File: config.mk
export PLATFORM = ihp-sg13g2
export DESIGN_NAME = fifo_flex
export DESIGN_NICKNAME = d
export VERILOG_FILES = /design/src/rtl/fifo_flex.sv
export SDC_FILE = /design/constraint.sdc
export NUM_CORES = 1
export LEC_CHECK = 0
export BUFFER_PORTS_ARGS = -buffer_cell sg13g2_buf_2
export CAP_MARGIN = 20
export CORE_MARGIN = 20
export CORE_UTILIZATION = 58
export DETAILED_ROUTE_END_ITERATION = 8
export PLACE_DENSITY = 0.79
export SLEW_MARGIN = 20
export SYNTH_ARGS = -nofsm -noshare
export SYNTH_HDL_FRONTEND = slang
export SYNTH_SLANG_ARGS = --single-unit
File: constraint.sdc
create_clock -name clk -period 1.6 [get_ports clk]
set_input_delay 0.32 -clock clk [delete_from_list [all_inputs] [get_ports clk]]
set_output_delay 0.32 -clock clk [all_outputs]
set_load 0.05 [all_outputs]
File: src/rtl/fifo_flex.sv
// Parametrised single-clock FIFO with level or falling-edge requests, registered or
// first-word-fall-through read data, occupancy count, threshold flags and sticky error flags.
module fifo_flex #(
    parameter int data_width  = 8,
    parameter int adder_width = 4,
    parameter bit edge_mode   = 1'b0,
    parameter bit fwft        = 1'b0,
    parameter int af_thresh   = 2**adder_width - 2,
    parameter int ae_thresh   = 1
) (
    input  logic                   clk,
    input  logic                   rst_n,
    input  logic                   clr,
    input  logic                   wrt,
    input  logic                   rd,
    input  logic [data_width-1:0]  din,
    output logic [data_width-1:0]  dout,
    output logic                   full,
    output logic                   empty,
    output logic                   almost_full,
    output logic                   almost_empty,
    output logic [adder_width:0]   count,
    output logic                   overflow,
    output logic                   underflow
);

    localparam int depth = 2**adder_width;
    localparam logic [adder_width:0] depth_lvl = (adder_width+1)'(depth);
    localparam logic [adder_width:0] af_lvl    = (adder_width+1)'(af_thresh);
    localparam logic [adder_width:0] ae_lvl    = (adder_width+1)'(ae_thresh);

    logic [data_width-1:0]  mem [depth];
    logic [adder_width-1:0] wr_ptr;
    logic [adder_width-1:0] rd_ptr;
    logic                   wr_req;
    logic                   rd_req;
    logic                   wr_acc;
    logic                   rd_acc;

    generate
        if (edge_mode) begin : g_edge
            logic wr_s1, wr_s2, rd_s1, rd_s2;

            // Two-flop synchroniser; a request is the 1->0 step between the two flops.
            always_ff @(posedge clk or negedge rst_n) begin
                if (!rst_n) begin
                    wr_s1 <= 1'b0;
                    wr_s2 <= 1'b0;
                    rd_s1 <= 1'b0;
                    rd_s2 <= 1'b0;
                end else begin
                    wr_s1 <= wrt;
                    wr_s2 <= wr_s1;
                    rd_s1 <= rd;
                    rd_s2 <= rd_s1;
                end
            end

            assign wr_req = wr_s2 & ~wr_s1;
            assign rd_req = rd_s2 & ~rd_s1;
        end else begin : g_level
            assign wr_req = wrt;
            assign rd_req = rd;
        end
    endgenerate

    assign full         = (count == depth_lvl);
    assign empty        = (count == '0);
    assign almost_full  = (count >= af_lvl);
    assign almost_empty = (count <= ae_lvl);

    // clr outranks both requests; a full FIFO still takes a write when a read frees a slot.
    assign rd_acc = ~clr & rd_req & ~empty;
    assign wr_acc = ~clr & wr_req & (~full | rd_acc);

    always_ff @(posedge clk) begin
        if (wr_acc) begin
            mem[wr_ptr] <= din;
        end
    end

    always_ff @(posedge clk or negedge rst_n) begin
        if (!rst_n) begin
            wr_ptr    <= '0;
            rd_ptr    <= '0;
            count     <= '0;
            overflow  <= 1'b0;
            underflow <= 1'b0;
        end else if (clr) begin
            wr_ptr    <= '0;
            rd_ptr    <= '0;
            count     <= '0;
            overflow  <= 1'b0;
            underflow <= 1'b0;
        end else begin
            if (wr_acc) begin
                wr_ptr <= wr_ptr + adder_width'(1);
            end
            if (rd_acc) begin
                rd_ptr <= rd_ptr + adder_width'(1);
            end
            if (wr_acc && !rd_acc) begin
                count <= count + (adder_width+1)'(1);
            end else if (rd_acc && !wr_acc) begin
                count <= count - (adder_width+1)'(1);
            end
            if (wr_req && !wr_acc) begin
                overflow <= 1'b1;
            end
            if (rd_req && !rd_acc) begin
                underflow <= 1'b1;
            end
        end
    end

    generate
        if (fwft) begin : g_fwft
            assign dout = empty ? '0 : mem[rd_ptr];
        end else begin : g_reg
            // Holds the last word read; clr leaves it untouched.
            always_ff @(posedge clk or negedge rst_n) begin
                if (!rst_n) begin
                    dout <= '0;
                end else if (rd_acc) begin
                    dout <= mem[rd_ptr];
                end
            end
        end
    endgenerate

endmodule

==> flow_summary.json, run 1 <==
{
  "drt_iter0_drc": 264,
  "timing.final.max_slew_violations": 0,
  "drtAntennaViolNets": 0,
  "gr-usage-all-layers": 0.0888,
  "numCtsBuffers": 49,
  "postSynthRegisterBits": 151,
  "multi_input_comb_area_sq_mm": 0.00512,
  "max-vdd-ir-drop_v": 0.00979,
  "synth_cell_types": 32,
  "grt_max_degree": 17,
  "vias_per_cell": 6.14,
  "worst_skew_late_latency_ns": 0.37,
  "nets": 742,
  "antenna_found_initial": 0,
  "tightest_slew_ns": 0.473,
  "synthToLayoutAreaGrowth_pct": 20.9,
  "initial_core_util": 0.596,
  "post_route_cells_drive_above_1_share": 0.171,
  "place.gp.congestion": 0.472,
  "yosysWarningCount": 1,
  "worstPathBufferInverterCount": 2,
  "layout_worst_path_cycle_share": 0.934,
  "status": "finished, violations left",
  "power_mw": 11.7,
  "die_width_um": 191,
  "wl_per_cell_um": 31.2,
  "synth_area_sq_mm": 0.0132,
  "slew-limit-headroom": 0.811,
  "timing_worst_setup_path_type": "flop to output pin",
  "hold_path.class": "input port to flop",
  "core_area_sq_mm": 0.0222,
  "detail_route.wirelength_um": 23000,
  "final.setup_skew_ns": 0.00632,
  "clockRootBuffer": "sg13g2_buf_8",
  "worstPathArrival_ns": 1.17,
  "route.detailed.drc": 0,
  "numPortBuffers": 31,
  "slowest_stage": "sg13g2_or4_2",
  "drt_pass1_iterations": 4,
  "antenna-diode-count": 0,
  "row_count": 39,
  "fin_worst_hold_slack_ns": 0.173,
  "period_minus_slack_ns": 1.49,
  "dp_hpwl_um": 16400,
  "critPathMaxFanout": 7,
  "setup.worst_path.start_class": "flop",
  "clkTransAtPathRegs_ns": 0.02,
  "cellPowerDensity_mw_per_mm2": 731,
  "critical_path.top_delay_family": "simple AND/OR/NAND/NOR gates",
  "grt-ovfl-total": 0,
  "route.top_layer_used": "Metal4",
  "leakagePower_nw": 516,
  "first_global_vias": 4956,
  "pins_over_their_fanout_limit": 1,
  "cts-htree-levels": 5,
  "floorplan.tapcells": 0,
  "max_cap_viol_count": 0,
  "detailroute.wirelength.metal4_um": 456,
  "finalSetupViolations": 0,
  "worst_path_largest_cell_delay_ns": 0.27,
  "syn_area_cell_sq_um": 26.6,
  "timing_hold_violations_final": 0,
  "post_cts_hold_buffer_count": 0,
  "vias": 4519,
  "metal3RoutedLength_um": 9960,
  "metal2Wirelength_um": 12600,
  "synth_seq_area_share": 0.559,
  "fill_cells": 877,
  "finalWorstSetupSlack_ns": 0.105,
  "max_freq_ghz": 0.669,
  "cp-end-kind": "output pin",
  "place_worst_setup_slack_ns": -0.169,
  "fin_tns_setup_ns": 0,
  "number_of_standard_cells_after_synthesis": 497,
  "final-seq-area_sq_mm": 0.00740,
  "fp.dieH_um": 191,
  "clock_sink_total": 151,
  "die_area_sq_mm": 0.0365,
  "violations": "fanout limit",
  "crit_required_ns": 1.28,
  "cts_tree": "built",
  "critical_path.cell_chain": "or4_2 > buf_2 > nor2_1 > buf_4",
  "ports_placed_on_the_boundary": 32,
  "rsz0062_at_grt": "false",
  "cts_buffer_depth": 3,
  "grt_pass1_wl_um": 36000
}
sequential cells by signal, summed over array words and instances, names as in the netlist:
signal,count
mem,128
count,5
wr_ptr,4
rd_ptr,4
overflow,1
underflow,1
dout,8
worst paths after layout:
check                                            from               endpoint  slack [ns]  cells after the start
worst min-delay path                           din[6]   mem[13][6]$_DFFE_PP_        0.17                      2
worst min register to register  underflow$_DFFE_PN0P_  underflow$_DFFE_PN0P_        0.28                      2
worst max-delay path             count[2]$_DFFE_PN0P_                  empty        0.11                      4
worst max register to register   count[3]$_DFFE_PN0P_   mem[13][1]$_DFFE_PP_        0.21                      7
max in group asynchronous                       rst_n  rd_ptr[2]$_DFFE_PN0P_        1.08                      2
min in group asynchronous                       rst_n    dout[3]$_DFFE_PN0P_        0.20                      1
layout by cell type, fill, tap and decap left out:
cell type and count:
sg13g2_or4_2 1, sg13g2_buf_8 33, sg13g2_or3_1 3, sg13g2_and2_1 3, sg13g2_buf_4 11, sg13g2_mux2_2 16
sg13g2_a221oi_1 2, sg13g2_nor2_1 12, sg13g2_or2_1 2, sg13g2_nor4_2 2, sg13g2_inv_1 15, sg13g2_a21o_1 1
sg13g2_buf_2 43, sg13g2_buf_16 16, sg13g2_dfrbpq_1 151, sg13g2_a21oi_2 3, sg13g2_mux2_1 125, sg13g2_o21ai_1 8
sg13g2_and3_1 3, sg13g2_nor3_1 7, sg13g2_xnor2_1 2, sg13g2_a21oi_1 11, sg13g2_nand3_1 10, sg13g2_buf_1 57
sg13g2_nand3b_1 3, sg13g2_nand4_1 3, sg13g2_nand2_1 6, sg13g2_nor3_2 1, sg13g2_tiehi 128, sg13g2_mux4_1 40
sg13g2_nand2b_1 8, sg13g2_nor2b_1 9, sg13g2_or4_1 1
Yosys cell counts (all sizes together):
cell type / count / area [sq um]
dfrbpq: 151 / 7400
mux2: 141 / 2590
buf: 57 / 702
mux4: 40 / 1520
a21oi: 14 / 138
nor2: 12 / 87.1
nand3: 10 / 90.7
nor2b: 9 / 81.6
nand2b: 8 / 72.6
nor3: 8 / 72.6
o21ai: 8 / 72.6
inv: 6 / 32.7
nand2: 6 / 43.5
and2: 3 / 27.2
and3: 3 / 38.1
nand3b: 3 / 38.1
nand4: 3 / 32.7
or3: 3 / 38.1
a221oi: 2 / 29.0
nor4: 2 / 32.7
or2: 2 / 18.1
or4: 2 / 30.8
xnor2: 2 / 29.0
a21o: 1 / 12.7
tiehi: 1 / 7.26
power breakdown:
group	switching, mW	internal (mW)	total [mW]
registers	0.148	5.64	5.79
clock network	1.29	2.98	4.27
logic	0.858	0.773	1.63
total	2.30	9.40	11.7
per-stage QoR:
| stage | instance area, sq um | cells | utilization |
|---|---|---|---|
| after floorplan | 14200 | 624 | - |
| after global placement | 14400 | 674 | 0.646 |
| after detailed placement | 14400 | 674 | 0.646 |
| after CTS | 15900 | 733 | 0.717 |
| after global routing | 16000 | 736 | 0.720 |
| final | 16000 | 736 | 0.720 |
area by class of cell:
cell class	instances	area share
tie	128	0.0581
sequential	151	0.462
inverter	6	0.00204
clock inverter	9	0.00306
clock buffer	49	0.0940
timing repair buffer	111	0.0602
multi-input combinational	282	0.320
what timing repair did:
item                       in CTS  in global routing
pin swaps                       2                  1
setup endpoints to repair       1                 19
gates resized for setup         4                  6
hold endpoints to repair        0                  0
setup buffers                   1                  3
logic make-up after synthesis:
| kind of cell | count (synthesis) | synth area share |
|---|---|---|
| compound gates | 25 | 0.0191 |
| xor+xnor | 2 | 0.00219 |
| buf+inv | 63 | 0.0555 |
| flops | 151 | 0.559 |
| mux | 181 | 0.311 |
| other cells | 1 | 0.000548 |
| simple gates | 74 | 0.0532 |
per-layer routing:
metal	global-route usage	vias to the layer above
Metal1	-	2318
Metal2	0.229	2113
Metal3	0.137	88
Metal4	0	0
Metal5	0	-
worst register-to-register path, stage by stage, from the launching register on:
cell and delay (ns):
sg13g2_dfrbpq_1 0.17, sg13g2_buf_2 0.11, sg13g2_nor4_2 0.16, sg13g2_buf_1 0.17
sg13g2_a21oi_1 0.14, sg13g2_nand4_1 0.09, sg13g2_buf_2 0.20, sg13g2_mux2_2 0.23
Power figures use the tool's default switching activity.
==> run 2: changes to the inputs <==
Settings changed: CTS_CLUSTER_SIZE set to 8, REMOVE_ABC_BUFFERS set to 1.
==> flow_summary.json, run 2 (same netlist as run 1, synthesis figures left out) <==
{
  "fin_tns_setup_ns": 0,
  "power_mw": 11.7,
  "slowest_stage": "sg13g2_or4_2",
  "clkTransAtPathRegs_ns": 0.02,
  "timing_hold_violations_final": 0,
  "registers.top_by_ff_count": "mem",
  "worstPathBufferInverterCount": 2,
  "drt_pass1_iterations": 4,
  "numPortBuffers": 31,
  "core_area_sq_mm": 0.0222,
  "dp_hpwl_um": 16300,
  "detail_route.wirelength_um": 22700,
  "max-vdd-ir-drop_v": 0.0104,
  "worst_skew_late_latency_ns": 0.37,
  "floorplan.tapcells": 0,
  "fp.dieH_um": 191,
  "grt_pass1_wl_um": 35300,
  "leakagePower_nw": 520,
  "finalSetupViolations": 0,
  "critical_path.top_delay_family": "simple AND/OR/NAND/NOR gates",
  "largest_register_ff_count": 128,
  "gr-usage-all-layers": 0.0862,
  "cts_buffer_depth": 3,
  "ports_placed_on_the_boundary": 32,
  "place_worst_setup_slack_ns": -0.322,
  "grt-ovfl-total": 0,
  "slew-limit-headroom": 0.782,
  "vias": 4456,
  "cts_tree": "built",
  "max_freq_ghz": 0.662,
  "crit_required_ns": 1.28,
  "cellPowerDensity_mw_per_mm2": 734,
  "final_cell_count_no_fill": 732,
  "die_area_sq_mm": 0.0365,
  "worst_path_largest_cell_delay_ns": 0.27,
  "post_route_cells_drive_above_1_share": 0.178,
  "drtAntennaViolNets": 0,
  "placed_area_sq_mm": 0.0143,
  "first_global_vias": 4910,
  "post-place-cells": 670,
  "vias_per_cell": 6.09,
  "final.setup_skew_ns": 0.00794,
  "cts-htree-levels": 5,
  "rsz0062_at_grt": "false",
  "status": "finished, violations left",
  "hold_path.class": "input port to async pin",
  "wl_per_cell_um": 31.0,
  "pins_over_their_fanout_limit": 1,
  "layout_worst_path_cycle_share": 0.944,
  "drt_iter0_drc": 247,
  "synthToLayoutAreaGrowth_pct": 20.5,
  "timing.final.max_slew_violations": 0,
  "design_area_sq_mm": 0.0160,
  "final_core_util": 0.718,
  "period_minus_slack_ns": 1.51,
  "antenna_found_initial": 0,
  "timing_worst_setup_path_type": "flop to output pin",
  "final_cell_mix": "151 x sg13g2_dfrbpq_1, 128 x sg13g2_tiehi, 125 x sg13g2_mux2_1, 54 x sg13g2_buf_2, 47 x sg13g2_buf_1",
  "cp-end-kind": "output pin",
  "finalWorstSetupSlack_ns": 0.0889,
  "violations": "fanout limit",
  "place.gp.congestion": 0.462,
  "clockRootBuffer": "sg13g2_buf_8",
  "antenna-diode-count": 0,
  "worstPathArrival_ns": 1.19,
  "clock_sink_total": 151,
  "critical_path.cell_chain": "or4_2 > buf_2 > nor2_1 > buf_4",
  "nets": 738,
  "setup.worst_path.start_class": "flop",
  "grt_max_degree": 17,
  "initial_core_util": 0.596,
  "route.detailed.drc": 0,
  "numCtsBuffers": 49,
  "layout.cells.most_common": "sg13g2_dfrbpq_1",
  "reg.largest.list": "mem (128), dout (8), count (5)",
  "tightest_slew_ns": 0.547,
  "die_width_um": 191,
  "fin_worst_hold_slack_ns": 0.155,
  "max_cap_viol_count": 0,
  "row_count": 39,
  "critPathMaxFanout": 7
}
-- run 2: cell count changes in the layout (fill, tap and decap cells not counted) --
cell / previous run / this run
sg13g2_buf_2: 43 / 54
sg13g2_buf_8: 33 / 35
sg13g2_a21oi_2: 3 / 2
sg13g2_a21oi_1: 11 / 12
sg13g2_buf_1: 57 / 47
sg13g2_nor4_1: 0 / 1
sg13g2_buf_4: 11 / 4
sg13g2_nor4_2: 2 / 1
-- run 2: area by class of cell --
| type | instances | area, sq um |
|---|---|---|
| multi-input combinational | 282 | 5100 |
| fill | 879 | 6270 |
| clock inverter | 9 | 49.0 |
| sequential | 151 | 7400 |
| clock buffer | 49 | 1500 |
| tie | 128 | 929 |
| inverter | 6 | 32.7 |
| timing repair buffer | 107 | 936 |
-- run 2: path summary, 6_finish.rpt --
kind	startpoint	endpoint	slack (ns)	depth (start not counted)
setup reg to reg	count[3]$_DFFE_PN0P_	mem[15][5]$_DFFE_PP_	0.19	8
hold / removal	rst_n	rd_ptr[2]$_DFFE_PN0P_	0.15	1
hold reg to reg	underflow$_DFFE_PN0P_	underflow$_DFFE_PN0P_	0.28	2
max in group asynchronous	rst_n	dout[6]$_DFFE_PN0P_	1.11	2
setup / recovery	count[2]$_DFFE_PN0P_	empty	0.09	4
min in group clk	din[0]	mem[7][0]$_DFFE_PP_	0.18	2
-- run 2: routing by layer --
| layer | track usage | share of wire | vias to the layer above | wire length, um |
|---|---|---|---|---|
| Metal5 | 0.0000962 | 0 | - | 0 |
| Metal4 | 0.00210 | 0.029 | 0 | 664 |
| Metal3 | 0.138 | 0.45 | 84 | 10200 |
| Metal2 | 0.213 | 0.52 | 2063 | 11800 |
| Metal1 | - | - | 2309 | - |
-- run 2: what timing repair did --
| item | CTS | global route |
|---|---|---|
| hold buffers | 0 | 0 |
| pin swaps | 3 | 2 |
| gates resized for setup | 7 | 4 |
| setup buffers | 2 | 2 |
| endpoints found under the setup margin | 17 | 13 |
-- run 2: report_power, final --
part / total (mW) / switching [mW] / internal, mW
Sequential: 5.78 / 0.136 / 5.64
Clock: 4.29 / 1.31 / 2.98
Combinational: 1.64 / 0.859 / 0.781
==> run 3: changes to the inputs <==
Settings changed: CORE_MARGIN 20 to unset.
==> flow_summary.json, run 3 (same netlist as run 1, synthesis figures left out) <==
{
  "first_global_vias": 4868,
  "numCtsBuffers": 49,
  "final_core_util": 0.714,
  "status": "finished, violations left",
  "post-place-cells": 656,
  "grt_max_degree": 17,
  "crit_required_ns": 1.28,
  "layout.cells.most_common": "sg13g2_dfrbpq_1",
  "dp_hpwl_um": 15500,
  "worst_skew_late_latency_ns": 0.38,
  "detail_route.wirelength_um": 21500,
  "wl_per_cell_um": 29.8,
  "place_worst_setup_slack_ns": -0.0729,
  "post_route_cells_drive_above_1_share": 0.170,
  "largest_register_ff_count": 128,
  "fill_cells": 890,
  "multi_input_comb_area_sq_mm": 0.00510,
  "cts_tree": "built",
  "critPathMaxFanout": 8,
  "core_area_sq_mm": 0.0222,
  "metal3RoutedLength_um": 9620,
  "antenna_found_initial": 0,
  "max-vdd-ir-drop_v": 0.00447,
  "worst_path_largest_cell_delay_ns": 0.31,
  "registers.top_by_ff_count": "mem",
  "pins_over_their_fanout_limit": 1,
  "clkTransAtPathRegs_ns": 0.03,
  "slew-limit-headroom": 0.774,
  "critical_path.cell_chain": "or4_2 > nor2_1 > buf_4",
  "synthToLayoutAreaGrowth_pct": 19.8,
  "drtAntennaViolNets": 0,
  "reg.largest.list": "mem (128), dout (8), count (5)",
  "grt_pass1_wl_um": 33800,
  "tightest_slew_ns": 0.566,
  "clockRootBuffer": "sg13g2_buf_8",
  "post_cts_hold_buffer_count": 0,
  "numPortBuffers": 31,
  "final-seq-area_sq_mm": 0.00740,
  "hold_path.class": "input port to async pin",
  "die_area_sq_mm": 0.0346,
  "cellPowerDensity_mw_per_mm2": 736,
  "ports_placed_on_the_boundary": 32,
  "setup.worst_path.start_class": "flop",
  "drt_iter0_drc": 182,
  "vias_per_cell": 6.10,
  "cts_buffer_depth": 3,
  "detailroute.wirelength.metal4_um": 311,
  "violations": "fanout limit",
  "drt_pass1_iterations": 4,
  "fp.dieH_um": 186,
  "grt-ovfl-total": 0,
  "final.setup_skew_ns": 0.0164,
  "gr-usage-all-layers": 0.0869,
  "slowest_stage": "sg13g2_or4_2",
  "cp-end-kind": "output pin",
  "worstPathArrival_ns": 1.19,
  "die_width_um": 186,
  "final_cell_count_no_fill": 722,
  "timing_worst_setup_path_type": "flop to output pin",
  "row_count": 39,
  "finalSetupViolations": 0,
  "timing_hold_violations_final": 0,
  "initial_core_util": 0.596,
  "max_cap_viol_count": 0,
  "finalWorstSetupSlack_ns": 0.0950,
  "metal2Wirelength_um": 11600,
  "cts-htree-levels": 5,
  "antenna-diode-count": 0,
  "vias": 4403,
  "leakagePower_nw": 523,
  "final_cell_mix": "150 x sg13g2_dfrbpq_1, 128 x sg13g2_tiehi, 125 x sg13g2_mux2_1, 46 x sg13g2_buf_2, 44 x sg13g2_buf_1",
  "period_minus_slack_ns": 1.51,
  "route.detailed.drc": 0,
  "clock_sink_total": 151,
  "timing.final.max_slew_violations": 0,
  "nets": 728,
  "place.gp.congestion": 0.444,
  "layout_worst_path_cycle_share": 0.941,
  "rsz0062_at_grt": "false",
  "fin_tns_setup_ns": 0,
  "floorplan.tapcells": 0,
  "max_freq_ghz": 0.664
}
## run 3: changes by cell type in the layout (fill, tap and decap cells not counted), sizes merged
| cell | change |
|---|---|
| buf | -10 |
## run 3: what timing repair did
item,4_1_cts,5_1_grt
pin swaps,1,4
endpoints found under the hold margin,0,0
gates resized for setup,0,2
setup buffers,2,6
setup endpoints to repair,9,25
## run 3: report_power, final
| part | switching (mW) | internal (mW) |
|---|---|---|
| logic | 0.805 | 0.766 |
| clock network | 1.30 | 2.98 |
| registers | 0.169 | 5.65 |
| total | 2.28 | 9.39 |
## run 3: worst paths after layout
path	slack [ns]	depth (start not counted)	to	from
setup reg to reg	0.11	5	dout[4]$_DFFE_PN0P_	count[3]$_DFFE_PN0P_
hold reg to reg	0.28	2	underflow$_DFFE_PN0P_	underflow$_DFFE_PN0P_
hold / removal	0.18	1	count[1]$_DFFE_PN0P_	rst_n
max in group asynchronous	1.06	2	dout[2]$_DFFE_PN0P_	rst_n
setup / recovery	0.09	3	empty	count[3]$_DFFE_PN0P_
min in group clk	0.19	3	underflow$_DFFE_PN0P_	rd
## run 3: area by class of cell
| cell class | instances | area share |
|---|---|---|
| inverter | 6 | 0.00206 |
| clock inverter | 9 | 0.00309 |
| sequential | 151 | 0.467 |
| timing repair buffer | 97 | 0.0534 |
| multi-input combinational | 282 | 0.321 |
| tie | 128 | 0.0586 |
| clock buffer | 49 | 0.0949 |
## run 3: critical path, delay by kind of cell, from the launching register on
kind                   cells  cell delay [ns]
and+or+nand+nor            2             0.41
DFF                        1             0.24
buffers and inverters      1             0.15
## run 3: metrics by stage
step | area, sq um | power [mW] | hold slack (ns)
after global placement | 14200 | 7.31 | 0.275
after floorplan | 13500 | 6.93 | 0.293
after detailed placement | 14200 | 7.35 | 0.276
after CTS | 15800 | 11.6 | 0.166
final | 15900 | 11.7 | 0.179
after global routing | 15900 | 12.0 | 0.142
## run 3: per-layer routing
metal / global-route usage / part of all wire
Metal2: 0.214 / 0.54
Metal3: 0.140 / 0.45
Metal4: 0.000904 / 0.014
Metal5: 0 / 0
